--- config.mk ---
export PLATFORM = asap7
export DESIGN_NAME = shreg_pipe
export DESIGN_NICKNAME = d
export VERILOG_FILES = /design/src/rtl/shreg_pipe.sv
export SDC_FILE = /design/constraint.sdc
export NUM_CORES = 1
export LEC_CHECK = 0
export ABC_AREA = 1
export BUFFER_PORTS_ARGS = -buffer_cell BUFx2_ASAP7_75t_R
export CAP_MARGIN = 20
export CORE_MARGIN = 1.2
export CORE_UTILIZATION = 58
export CORNER = WC
export DETAILED_ROUTE_END_ITERATION = 12
export GPL_ROUTABILITY_DRIVEN = 1
export HOLD_SLACK_MARGIN = 3.0
export PLACE_DENSITY_LB_ADDON = 0.3
export SLEW_MARGIN = 20
export SYNTH_ARGS = -nofsm -noshare
export SYNTH_HDL_FRONTEND = slang
export SYNTH_SLANG_ARGS = --single-unit
export TNS_END_PERCENT = 20
--- constraint.sdc ---
# times in ps, capacitances in fF
create_clock -name c -period 600 [get_ports c]
set_clock_uncertainty 15 [all_clocks]
set_input_delay 150 -clock c [delete_from_list [all_inputs] [get_ports c]]
set_output_delay 150 -clock c [all_outputs]
set_load 1 [all_outputs]
--- src/rtl/shreg_pipe.sv ---
// ============================================================================
// Module      : shreg_pipe
// Description : Parametrised multi-bit shift-register delay line with valid
//               tracking, parallel load, bidirectional shift, selectable tap
//               and occupancy count. Optional rotate feedback is enabled by
//               defining the macro SHREG_ROTATE_EN.
// Revision    : 1.0 - initial release
// ============================================================================
`default_nettype none

module shreg_pipe #(
    parameter int WIDTH = 8,
    parameter int DEPTH = 3,
    parameter int TAP_W = $clog2(DEPTH),
    parameter int CNT_W = $clog2(DEPTH + 1)
) (
    input  logic                   c,
    input  logic                   rst_n,
    input  logic                   en,
    input  logic                   clr,
    input  logic                   load,
    input  logic                   dir,
    input  logic [WIDTH-1:0]       din,
    input  logic                   din_vld,
    input  logic [DEPTH*WIDTH-1:0] pdin,
    input  logic                   rot,
    input  logic [TAP_W-1:0]       tap_sel,
    output logic [WIDTH-1:0]       sout,
    output logic                   sout_vld,
    output logic [WIDTH-1:0]       tap_out,
    output logic [DEPTH*WIDTH-1:0] pdout,
    output logic [CNT_W-1:0]       fill_cnt
);

    logic [DEPTH-1:0][WIDTH-1:0] r_stg;
    logic [DEPTH-1:0]            r_vld;

    logic [WIDTH-1:0] w_out_d;
    logic             w_out_v;
    logic [WIDTH-1:0] w_in_d;
    logic             w_in_v;
    logic [WIDTH-1:0] w_tap;
    logic [CNT_W-1:0] w_cnt;

    // The outgoing end follows the current direction, not the one in flight.
    assign w_out_d = dir ? r_stg[0] : r_stg[DEPTH-1];
    assign w_out_v = dir ? r_vld[0] : r_vld[DEPTH-1];

`ifdef SHREG_ROTATE_EN
    assign w_in_d = rot ? w_out_d : din;
    assign w_in_v = rot ? w_out_v : din_vld;
`else
    logic w_unused_rot;
    assign w_unused_rot = rot;
    assign w_in_d       = din;
    assign w_in_v       = din_vld;
`endif

    always_ff @(posedge c or negedge rst_n) begin
        if (!rst_n) begin
            r_stg <= '0;
            r_vld <= '0;
        end else if (clr) begin
            r_stg <= '0;
            r_vld <= '0;
        end else if (load) begin
            r_stg <= pdin;
            r_vld <= '1;
        end else if (en) begin
            if (!dir) begin
                r_stg <= {r_stg[DEPTH-2:0], w_in_d};
                r_vld <= {r_vld[DEPTH-2:0], w_in_v};
            end else begin
                r_stg <= {w_in_d, r_stg[DEPTH-1:1]};
                r_vld <= {w_in_v, r_vld[DEPTH-1:1]};
            end
        end
    end

    // Out-of-range selects (non-power-of-2 depth) fall through to zero.
    always_comb begin
        w_tap = '0;
        for (int i = 0; i < DEPTH; i++) begin
            if (tap_sel == TAP_W'(i)) begin
                w_tap = r_stg[i];
            end
        end
    end

    always_comb begin
        w_cnt = '0;
        for (int i = 0; i < DEPTH; i++) begin
            w_cnt = w_cnt + CNT_W'(r_vld[i]);
        end
    end

    assign sout     = w_out_d;
    assign sout_vld = w_out_v;
    assign tap_out  = w_tap;
    assign pdout    = r_stg;
    assign fill_cnt = w_cnt;

endmodule

`default_nettype wire

# Word level (Yosys, flattened, before mapping)
# Index checks and enable logic that the tools add are counted.
[op_classes] add_sub_neg=2 n_reduce_logical=2 muxes=13 eq_ne=2
[op_table] operator="2-to-1 mux 24 bit" n=4
[op_table] operator="2-to-1 mux 8 bit" n=4
[op_table] operator="2-to-1 mux 3 bit" n=4
[op_table] operator="nonzero test 3 bit" n=1
[op_table] operator="adder 1 x 1 -> 2 bit" n=1
[op_table] operator="adder 2 x 1 -> 2 bit" n=1
[op_table] operator="== test 2 x 1 -> 1 bit (second input constant)" n=1
[op_table] operator="== test 2 bit (second input constant)" n=1
[op_table] operator="zero test 2 bit" n=1
[op_table] operator="2-to-1 mux 1 bit" n=1
[totals] in_bits=42 reg_bits=27 output_inout_bits=43 word_cells=23

# Logic depth before layout (Yosys ltp)
# Gate-level depths: netlist of run 1.
[depth] depth_word=4 mapped_depth=6

# Least setup slack after synthesis of run 1
# No wires, ideal clock.
[synth_path] path_kind="input-to-output" start="input dir" end="output sout[0]" path_stages=4 n_path_buf=2 path_slack_ps=138.3 t_arrival_ps=296.7 required_time_ps=435.0 path_cell_list="BUFx6f BUFx2 NOR2x1 AO21x1"
[synth_between] elab_chain_len=1
[synth_lines] element="start: declaration" line_no="22" rtl="input logic dir,"
[synth_lines] element="2-to-1 mux 8 bit" line_no="46" rtl="assign w_out_d = dir ? r_stg[0] : r_stg[DEPTH-1];"
[synth_lines] element="end: declaration" line_no="28" rtl="output logic [WIDTH-1:0] sout,"
# No other way between the ends.

# Worst setup path in the final report of run 1
[layout_path] start="input tap_sel[1]" end="output tap_out[2]"
[layout_between] elab_chain_len=4
[layout_lines] element="start: declaration" line_no="27" rtl="input logic [TAP_W-1:0] tap_sel,"
[layout_lines] element="zero test 2 bit" line_no="84" rtl="if (tap_sel == TAP_W'(i)) begin"
[layout_lines] element="2-to-1 mux 8 bit (2 in series)" line_no="84"
[layout_lines] element="2-to-1 mux 8 bit (*)" line_no="84"
[layout_lines] element="end: declaration" line_no="30" rtl="output logic [WIDTH-1:0] tap_out,"
# Mark *: on every way between the ends. The rest lies on a longest branch, timed or not.

==> results of run 1 <==
worst paths after layout:
check,from,end,depth (start not counted)
worst max-delay path,tap_sel[1],tap_out[2],6
worst min-delay path,rst_n,pdout[16],1
worst max register to register,r_vld[1],r_vld[2],4
worst min register to register,pdout[15],pdout[7],3
max in group asynchronous,rst_n,pdout[6],1
min in group c,pdout[15],pdout[7],3
worst max-delay path, delay by kind of cell:
family / cells / cell delay, ps
simple gates: 3 / 148
buf+inv: 3 / 74
power by group through the flow:
stage / logic [uW] / clock network (uW) / registers, uW
5_1_grt: 53.5 / 24.6 / 36.3
2_1_floorplan: 36.2 / 0 / 36.6
6_report: 50.6 / 23.3 / 36.0
4_1_cts: 50.9 / 23.3 / 36.0
3_5_place_dp: 50.7 / 0 / 36.9
3_3_place_gp: 50.2 / 0 / 36.8
synthesized netlist by cell type:
cell type                number  share of area [%]
NOR2x1_ASAP7_75t_R           30                6.7
BUFx6f_ASAP7_75t_R            3                1.1
BUFx12f_ASAP7_75t_R           1               0.67
BUFx3_ASAP7_75t_R             4               0.89
OAI21x1_ASAP7_75t_R          37                 11
INVx2_ASAP7_75t_R             2               0.30
NAND2x1_ASAP7_75t_R          73                 16
BUFx2_ASAP7_75t_R            10                1.9
NOR2x2_ASAP7_75t_R            1               0.37
AND2x2_ASAP7_75t_R           10                2.2
NAND3x1_ASAP7_75t_R          35                 14
AOI21x1_ASAP7_75t_R          18                5.3
NAND2x2_ASAP7_75t_R           1               0.37
OR2x2_ASAP7_75t_R            24                5.3
INVx1_ASAP7_75t_R            41                4.6
FAx1_ASAP7_75t_R              1               0.52
TIEHIx1_ASAP7_75t_R           1               0.11
DFFASRHQNx1_ASAP7_75t_R      27                 26
INVx4_ASAP7_75t_R             1               0.22
AO21x1_ASAP7_75t_R            9                2.0
layout make-up:
class                   instances  area (sq um)  share of cell area (%)
repair buffers                 96         7.261                   15.10
clock buffers                   4        0.4228                  0.8793
tie cells                      27         1.181                   2.456
flip-flops and latches         27         10.24                   21.29
multi-input cells             239         25.30                   52.61
well taps                      58         1.691                   3.517
inverters                      44         1.997                   4.154
stage by stage:
stage | hold WS [ps] | cell area, sq um | util [%] | setup WS, ps | std cells
2_1_floorplan | 93.71 | 40.49 | - | 138.3 | 355
3_3_place_gp | 95.41 | 47.66 | 74.65 | 65.37 | 491
3_5_place_dp | 99.29 | 47.66 | 74.65 | 63.18 | 491
4_1_cts | 78.24 | 48.08 | 75.31 | 62.53 | 495
5_1_grt | 76.01 | 48.08 | 75.31 | 44.01 | 495
6_report | 75.83 | 48.08 | 75.31 | 60.50 | 495
cell families (layout without fill, tap and decap cells):
family,count (synthesis),after routing
other,1,27
buffers and inverters,62,144
AND/OR/NAND/NOR,174,174
flip-flops,27,27
adder cells (fa/ha/maj),1,1
AO/OA/AOI/OAI,64,64
flip-flops by register name (all words and copies together), names as in the netlist:
register / count
pdout: 24
r_vld: 3
layer usage:
metal / wire [microns] / GRT usage [%] / vias up
M3: 435 / 20.57 / 234
M4: 108 / 2.726 / 43
M7: 0 / 0 / -
M5: 38 / 2.900 / 0
M1: - / - / 1209
M6: 0 / 0 / 0
M2: 308 / 21.86 / 1645
==> results.md, run 1 <==
* Result of the run: finished clean
* Last weighted congestion value of the routability-driven placer at around 0.54
* Number of buffers between clock root and the deepest sink at 2
* Total setup buffers inserted after CTS at 0
* Internal power at between 60 and 70 uW
* Setup crit end kind: output port
* Latest clock arrival within the worst-skew pair at 80 ps
* GRT Overall Usage at 9.917%
* Main combinational cell family by area after synthesis: simple AND/OR/NAND/NOR gates
* Antenna diode count at 0
* Average cell area after synthesis at 0.1196 sq um
* Post-cts resize count at 0
* Standard-cell row count at 29
* Type of the tightest min-delay check: in2async
* Most common cell after layout, fill and taps aside: BUFx2_ASAP7_75t_R
* Worst-path clk slew at about 76 ps
* Die height at around 11 microns
* CP required at about 440 ps
* Wire length of the first global-routing pass at roughly 1400 microns
* Most common cell on crit path: BUFx2_ASAP7_75t_R
* CP Data Arrival Time at around 370 ps
* Routed wire length per instance at about 1.8 microns
* Post-route antenna net violation count at 0
* Layout net count at around 480
* Cell variety after synth at 20
* Number of buffers inserted for hold repair after clock tree synthesis at 0
* Yosys warning total at 1
* Hpwl dp at approximately 700 microns
* Fraction of the mapped netlist area in adder cells at less than 1%
* Largest vdd supply drop at about 0.0009 V
* Compound-gate portion of the synthesized area at a little under a fifth
* Largest net degree at the start of global routing at 28
* Fraction of synthesized cell area in xor and xnor cells at 0%
* Fraction of layout instances using a drive strength above 1 at a little under a third
* Setup slack of the most critical reg-to-reg path at approximately 330 ps
* Number of hold violations in the final report at 0
* Clock tree sinks at 27
* Final critical-path share of the clock period at 89.92%
* Final setup vio count at 0
* Buffer type at the clock tree root: BUFx2_ASAP7_75t_R
* TritonCTS clock tree: done
* Post-synthesis share of cell area spent on and, or, nand and nor gates at 45.46%
* CP max stage cell: NOR2x1_ASAP7_75t_R
* Maximum fanout encountered on the critical timing path at 8
* Clock share of power at around a fifth
* Area of the die at approximately 110 sq um
* Fmax at between 1.5 and 2 GHz
* Cells after synthesis at 329
* Power density normalized to cell area at between 2000 and 2500 nW/um^2
* Leakage power figure at roughly 0.46 uW
* DRC violation count after routing at 0
* Post-detailed-routing wire length at slightly below 900 microns
* Initial Utilization at 61.63%
* Iter 0 DRT Violations at between 80 and 90
* CP max stage delay at slightly below 80 ps
* Synth Cell Area at between 30 and 40 sq um
* Floorplan die width at 10.64 microns
* Start-to-end type of the worst setup path: in2out
* Layout overhead on the synthesized area at 22.19%
* List of cells traversed by the critical path: BUFx2, INVx1, NOR2x1, NAND2x1, NAND3x1, BUFx2
* Category of the worst setup path launch point: input pin
* Setup TNS at 0 ps
* Fill cell total of the finished layout at ~380
* Share of total power in sequential cells at approximately a third
* Worst relative slew slack at between 30% and 40%
* Fraction of the yosys area taken by sequential cells at between 20% and 30%
* Synthesis-stage register bit count at 27
* Clock buffer count from CTS at 3
* Power spent charging and discharging nets at 46.29 uW
* Portion of total power attributed to combinational logic at around 46%
* Measured slew at the worst slew-check pin at about 190 ps
* Number of violations of the max-capacitance limit at 0
* Number of top-level pins at 85
* Via count of the first global-routing pass at between 3000 and 4000
* Post-layout min period at ~540 ps
* Pre-Repair DR Iteration Count at 4
* RSZ-0062 raised after global routing: no
* Core area at 63.85 sq um
* Fraction of power spent switching nets at between 40 and 50%
* Vias per Instance at 6.325
* Sum of internal, switching and leakage power at 109.9 uW
* IO buf count at 83
* Total global routing overflow at 0
* Fin. max-slew vios at 0
* Highest-count cells in the layout ignoring fill and taps: 93 x BUFx2_ASAP7_75t_R, 73 x NAND2x1_ASAP7_75t_R, 41 x INVx1_ASAP7_75t_R
* Number of H-tree levels at 1
* Total via count in the routed design at around 3100
No activity file was read; power rests on OpenSTA's default activity.
==> run 2: changes to the inputs <==
--- a/config.mk
+++ b/config.mk
@@ -15,6 +15,7 @@
 export GPL_ROUTABILITY_DRIVEN = 1
 export HOLD_SLACK_MARGIN = 3.0
 export PLACE_DENSITY_LB_ADDON = 0.3
+export REMOVE_ABC_BUFFERS = 1
 export SLEW_MARGIN = 20
 export SYNTH_ARGS = -nofsm -noshare
 export SYNTH_HDL_FRONTEND = slang
==> run 2 against run 1 <==
- cell count decreased by 1.0%
- combinational power decreased by 1%
- largest cell class unchanged
- highest routed layer unchanged
- largest power group unchanged
- sequential cell count unchanged
==> results.md, run 2 (synthesized netlist as in run 1, its figures left out) <==
* DRC violation count after routing at 0 (unchanged)
* Leakage power figure at 0.4549 uW (-0.29%)
* Post-layout min period at 540.6 ps (+1.066 ps)
* CP Data Arrival Time at 376 ps (about the same)
* Standard-cell row count at 29 (unchanged)
* Fraction of layout instances using a drive strength above 1 at 31.02% (-0.79 points)
* Iter 0 DRT Violations at 47 (-47%)
* Buffer type at the clock tree root: BUFx2_ASAP7_75t_R
* Number of H-tree levels at 1 (unchanged)
* Final instance area at 47.84 sq um (-0.52%)
* Internal power at 63.19 uW (about the same)
* Cell count of the worst reg-to-reg path at 4 (unchanged)
* Clock buffer count from CTS at 3 (unchanged)
* Fin. max-slew vios at 0 (unchanged)
* Largest net degree at the start of global routing at 35 (+25%)
* Initial Utilization at 61.63% (unchanged)
* Highest-count cells in the layout ignoring fill and taps: 86 x BUFx2_ASAP7_75t_R, 73 x NAND2x1_ASAP7_75t_R, 41 x INVx1_ASAP7_75t_R
* Fraction of power spent switching nets at 41.75% (-0.35 points)
* Post-detailed-routing wire length at 840 microns (-5.7%)
* Number of buffers between clock root and the deepest sink at 2 (unchanged)
* Total via count in the routed design at 3043 (-2.8%)
* Via count of the first global-routing pass at 2874 (-6.2%)
* Post-route antenna net violation count at 0 (unchanged)
* Most common cell after layout, fill and taps aside: BUFx2_ASAP7_75t_R
* Layout overhead on the synthesized area at 21.56%
* Hpwl dp at 642.8 microns (-6.6%)
* Portion of total power attributed to combinational logic at 45.9% (-0.2 points)
* Setup slack of the most critical reg-to-reg path at 321 ps (-5 ps)
* Post-cts resize count at 0 (unchanged)
* Latest clock arrival within the worst-skew pair at 79 ps (about the same)
* Setup crit end kind: output port
* Layout net count at 476 (-1.0%)
* Total global routing overflow at 0 (unchanged)
* Pre-Repair DR Iteration Count at 4 (unchanged)
* Worst-path clk slew at 77 ps (about the same)
* Setup TNS at 0 ps (unchanged)
* Result of the run: finished clean
* Share of total power in sequential cells at 33.0% (+0.2 points)
* RSZ-0062 raised after global routing: no
* Last weighted congestion value of the routability-driven placer at 0.5578 (+2.5%)
* Sum of internal, switching and leakage power at 109.3 uW (-0.61%)
* Placed standard-cell area at 47.41 sq um (-0.52%)
* Type of the tightest min-delay check: in2async
* Maximum fanout encountered on the critical timing path at 3 (-5)
* Number of top-level pins at 85 (unchanged)
* Worst relative slew slack at 39.27% (about the same)
* Least setup slack across all paths after layout at 59.44 ps (-1.066 ps)
* Antenna diode count at 0 (unchanged)
* Final setup vio count at 0 (unchanged)
* Number of buffers inserted for hold repair after clock tree synthesis at 0 (unchanged)
* Power density normalized to cell area at 2284 nW/um^2 (about the same)
* CP required at 435 ps (about the same)
* Floorplan die width at 10.64 microns (unchanged)
* Worst setup timing slack at the placement stage at 64.20 ps (+1.015 ps)
* IO buf count at 83 (unchanged)
* Flip-flop count of the largest register after layout at 24 (unchanged)
* TritonCTS clock tree: done
* Power spent charging and discharging nets at 45.62 uW (-1.4%)
* Final critical-path share of the clock period at 90.09% (+0.18 points)
* Routed wire length per instance at 1.714 microns (-4.8%)
* Vias per Instance at 6.210 (-1.8%)
* Die height at 10.64 microns (unchanged)
* GRT Overall Usage at 9.076% (-0.84 points)
* Number of violations of the max-capacitance limit at 0 (unchanged)
* Clock tree sinks at 27 (unchanged)
* Total setup buffers inserted after CTS at 0 (unchanged)
* Number of hold violations in the final report at 0 (unchanged)
* Area of the die at 113.1 sq um (unchanged)
* Fin util at 74.93% (-0.39 points)
* Fill cell total of the finished layout at 375 (-0.27%)
* Measured slew at the worst slew-check pin at 194.3 ps (-0.04910 ps)
* Wire length of the first global-routing pass at 1315 microns (-8.6%)
* Largest vdd supply drop at 0.0009467 V (+2.6%)
* Startpoint of the most critical register-to-register path: r_vld[1]
* Start-to-end type of the worst setup path: reg2out
* Core area at 63.85 sq um (unchanged)
* Fmax at 1.850 GHz (-0.20%)
* Category of the worst setup path launch point: register
* Clock share of power at 21.1% (about the same)
* Reg2reg end: r_vld[2]
run 2: changes by cell type in the layout (fill, tap and decap cells not counted), sizes merged:
cell,before,now
BUF,100,95
run 2: worst max-delay path by stage:
stage	from	to	slack, ps
6_report	r_vld[1]	fill_cnt[0]	59
5_1_grt	r_vld[1]	fill_cnt[0]	41
4_1_cts	r_vld[1]	fill_cnt[0]	56
3_5_place_dp	tap_sel[1]	tap_out[4]	64
3_3_place_gp	tap_sel[1]	tap_out[4]	66
2_1_floorplan	load	r_vld[1]	84
run 2: final cells by class:
cell class | count | area (sq um) | share of cell area, %
clock buffers | 4 | 0.4228 | 0.8839
inverters | 44 | 1.997 | 4.176
multi-input cells | 239 | 25.30 | 52.88
flip-flops and latches | 27 | 10.24 | 21.40
well taps | 58 | 1.691 | 3.536
tie cells | 27 | 1.181 | 2.469
repair buffers | 91 | 7.013 | 14.66
run 2: worst max-delay path, stage by stage (launching register included):
cell	delay (ps)
DFFASRHQNx1_ASAP7_75t_R	118
INVx1_ASAP7_75t_R	51
FAx1_ASAP7_75t_R	78
INVx1_ASAP7_75t_R	20
BUFx2_ASAP7_75t_R	30
run 2: power groups by stage:
stage | clock network [uW] | registers, uW | logic [uW]
2_1_floorplan | 0 | 36.6 | 32.4
3_3_place_gp | 0 | 36.8 | 49.9
3_5_place_dp | 0 | 36.9 | 50.4
4_1_cts | 23.0 | 36.0 | 50.5
5_1_grt | 23.9 | 36.3 | 53.0
6_report | 23.1 | 36.0 | 50.1
run 2: metrics by stage:
stage | cells | hold slack (ps)
floorplan | 337 | 92.70
detailed placement | 486 | 97.87
CTS | 490 | 76.83
global route | 490 | 78.47
finish | 490 | 76.63
global placement | 486 | 95.38
run 2: routing by layer:
layer,up-vias,global-route usage [%],wire length [microns]
M7,-,0,0
M6,0,0,0
M5,0,3.160,46
M4,49,2.869,76
M3,186,18.63,420
M2,1609,19.46,297
M1,1199,-,-
==> run 3: changes to the inputs <==
--- a/config.mk
+++ b/config.mk
@@ -11,10 +11,11 @@
 export CORE_MARGIN = 1.2
 export CORE_UTILIZATION = 58
 export CORNER = WC
+export CTS_CLUSTER_SIZE = 28
 export DETAILED_ROUTE_END_ITERATION = 12
 export GPL_ROUTABILITY_DRIVEN = 1
 export HOLD_SLACK_MARGIN = 3.0
-export PLACE_DENSITY_LB_ADDON = 0.3
+export PLACE_DENSITY = 0.87
 export REMOVE_ABC_BUFFERS = 1
 export SLEW_MARGIN = 20
 export SYNTH_ARGS = -nofsm -noshare
==> constraint.sdc (replaced) <==
# times in ps, capacitances in fF
create_clock -name c -period 600 [get_ports c]
set_clock_uncertainty 15 [all_clocks]
set_input_delay 150 -clock c [delete_from_list [all_inputs] [get_ports c]]
set_output_delay 150 -clock c [all_outputs]
set_load 5 [all_outputs]
==> run 3 against run 2 <==
- non-clock buffer count up 3
- register-to-register slack worse by 2 ps
- die area unchanged
- via count up 1.5%
- core utilization down 0.11 points
- clock power down 20%
- final area down 0.15%
- clock-buffer cell count unchanged
- wire length up 4.0%
- cell count up 0.61%
- global-route usage up 0.58 points
- first-iteration DRC count down 38%
- critical endpoint is now tap_out[2]
- largest power group unchanged
==> results.md, run 3 (synthesized netlist as in run 1, its figures left out) <==
* Result of the run: finished clean
* Flip-flop count of the largest register after layout at 24 (unchanged)
* Wire length on M2 at 277 microns (-6.7%)
* Most common cell on crit path: BUFx2_ASAP7_75t_R
* Fill cell total of the finished layout at 360 (-4.0%)
* Layout net count at 479 (+0.63%)
* Leakage power figure at 0.4502 uW (-1.0%)
* Power density normalized to cell area at 2399 nW/um^2 (+5.0%)
* DRC violation count after routing at 0 (unchanged)
* Clock buffer count from CTS at 3 (unchanged)
* Layout overhead on the synthesized area at 21.38%
* Measured slew at the worst slew-check pin at 192.4 ps (-1.956 ps)
* Post-detailed-routing wire length at 874 microns (+4.0%)
* Floorplan die width at 10.64 microns (unchanged)
* Clock share of power at 16.1% (-5.0 points)
* List of cells traversed by the critical path: BUFx2, INVx1, NOR2x1, NAND2x1, NAND3x1, BUFx2
* Clock tree sinks at 27 (unchanged)
* Number of violations of the max-capacitance limit at 0 (unchanged)
* CP Data Arrival Time at 391 ps (+15 ps)
* CP required at 435 ps (about the same)
* Latest clock arrival within the worst-skew pair at 77 ps (-2 ps)
* TritonCTS clock tree: done
* Setup crit end kind: output port
* Sum of M3 wire segment lengths after detailed routing at 446 microns (+6.2%)
* Start-to-end type of the worst setup path: in2out
* Standard-cell row count at 29 (unchanged)
* Post-route antenna net violation count at 0 (unchanged)
* Iter 0 DRT Violations at 29 (-38%)
* Number of buffers between clock root and the deepest sink at 2 (unchanged)
* Fin util at 74.81% (-0.11 points)
* CP max stage cell: NOR2x1_ASAP7_75t_R
* Die height at 10.64 microns (unchanged)
* Final critical-path share of the clock period at 92.65% (+2.6 points)
* Via count of the first global-routing pass at 3077 (+7.1%)
* Largest net degree at the start of global routing at 35 (unchanged)
* Type of the tightest min-delay check: in2async
* Last weighted congestion value of the routability-driven placer at 0.5728 (+2.7%)
* Instance count after placement with tap cells included at 489 (+0.62%)
* Pre-Repair DR Iteration Count at 2 (-2)
* Vias per Instance at 6.268 (+0.93%)
* GRT Overall Usage at 9.657% (+0.58 points)
* Setup TNS at 0 ps (unchanged)
* M4 layer wire length in the routed design at 92 microns (+21%)
* Total via count in the routed design at 3090 (+1.5%)
* RSZ-0062 raised after global routing: no
* Fraction of power spent switching nets at 48.17% (+6.4 points)
* Post-layout min period at 555.9 ps (+15.35 ps)
* Number of buffers inserted for hold repair after clock tree synthesis at 0 (unchanged)
* Number of top-level pins at 85 (unchanged)
* Antenna diode count at 0 (unchanged)
* Core area at 63.85 sq um (unchanged)
* Initial Utilization at 61.63% (unchanged)
* IO buf count at 83 (unchanged)
* Maximum fanout encountered on the critical timing path at 8 (+5)
* Most common cell after layout, fill and taps aside: BUFx2_ASAP7_75t_R
* CP max stage delay at 77 ps (-40 ps)
* Fraction of layout instances using a drive strength above 1 at 31.49% (+0.48 points)
* Fmax at 1.799 GHz (-2.8%)
* Total global routing overflow at 0 (unchanged)
* Wire length of the first global-routing pass at 1416 microns (+7.7%)
* Portion of total power attributed to combinational logic at 52.5% (+6.6 points)
* Buffer type at the clock tree root: BUFx2_ASAP7_75t_R
* Largest vdd supply drop at 0.0009499 V (+0.34%)
* Worst-path clk slew at 73 ps (-3 ps)
* Share of total power in sequential cells at 31.5% (-1.5 points)
* Number of H-tree levels at 1 (unchanged)
* Fin. max-slew vios at 0 (unchanged)
* Sum of internal, switching and leakage power at 114.6 uW (+4.9%)
* Routed wire length per instance at 1.773 microns (+3.4%)
* Number of hold violations in the final report at 0 (unchanged)
* Area of the die at 113.1 sq um (unchanged)
* Highest-count cells in the layout ignoring fill and taps: 93 x BUFx2_ASAP7_75t_R, 73 x NAND2x1_ASAP7_75t_R, 41 x INVx1_ASAP7_75t_R
* Total setup buffers inserted after CTS at 0 (unchanged)
* Category of the worst setup path launch point: input pin
* Power spent charging and discharging nets at 55.19 uW (+21%)
* Worst relative slew slack at 39.88% (+0.61 points)
* Number of non-filler instances in the completed layout at 493 (+0.61%)
* Hpwl dp at 682.6 microns (+6.2%)
* Final setup vio count at 0 (unchanged)
* Internal power at 58.94 uW (-6.7%)
* Post-cts resize count at 0 (unchanged)
==> run 3: cell count changes in the layout (fill, tap and decap cells not counted), sizes merged <==
cell,delta
BUF,+3
==> run 3: path summary, 6_finish.rpt <==
path	from	to	slack, ps	cells after the start
worst max register to register	pdout[10]	pdout[18]	319	4
worst min-delay path	rst_n	pdout[13]	78	1
worst min register to register	pdout[15]	pdout[7]	96	3
min in group c	pdout[15]	pdout[7]	96	3
worst max-delay path	tap_sel[1]	tap_out[2]	44	6
max in group asynchronous	rst_n	pdout[20]	444	1
==> run 3: layout make-up <==
cell class	instances	area, sq um	share of cell area [%]
flip-flops and latches	27	10.24	21.43
clock buffers	4	0.2916	0.6105
repair buffers	94	7.071	14.80
tie cells	27	1.181	2.473
well taps	58	1.691	3.541
multi-input cells	239	25.30	52.96
inverters	44	1.997	4.182
==> run 3: stage by stage <==
| step | area [sq um] | setup slack [ps] | hold slack [ps] |
|---|---|---|---|
| final | 47.76 | 44.09 | 78.46 |
| after global routing | 47.76 | 37.91 | 79.22 |
| after CTS | 47.76 | 45.44 | 81.54 |
| after detailed placement | 47.47 | 46.10 | 98.51 |
| after global placement | 47.47 | 50.28 | 94.95 |
| after floorplan | 38.71 | 83.57 | 92.70 |
==> run 3: critical path, delay by kind of cell <==
kind / cells / cell delay [ps]
AND/OR/NAND/NOR: 3 / 148
buffers and inverters: 3 / 90
==> run 3: metal layers <==
layer | part of all wire (%) | vias to the layer above | global-route usage [%]
M7 | 0 | - | 0
M6 | 0 | 0 | 0
M5 | 6.5 | 0 | 3.792
M4 | 11 | 52 | 2.511
M3 | 51 | 203 | 20.65
M2 | 32 | 1630 | 19.83
M1 | - | 1205 | -
==> run 3: power groups by stage <==
stage                     Combinational, uW  Clock [uW]  Sequential (uW)
final                                  60.1        18.4             36.0
after detailed placement               60.3           0             36.9
after global routing                   63.0        19.4             36.3
after floorplan                        42.2           0             36.6
after CTS                              60.4        18.2             36.0
after global placement                 59.7           0             36.8
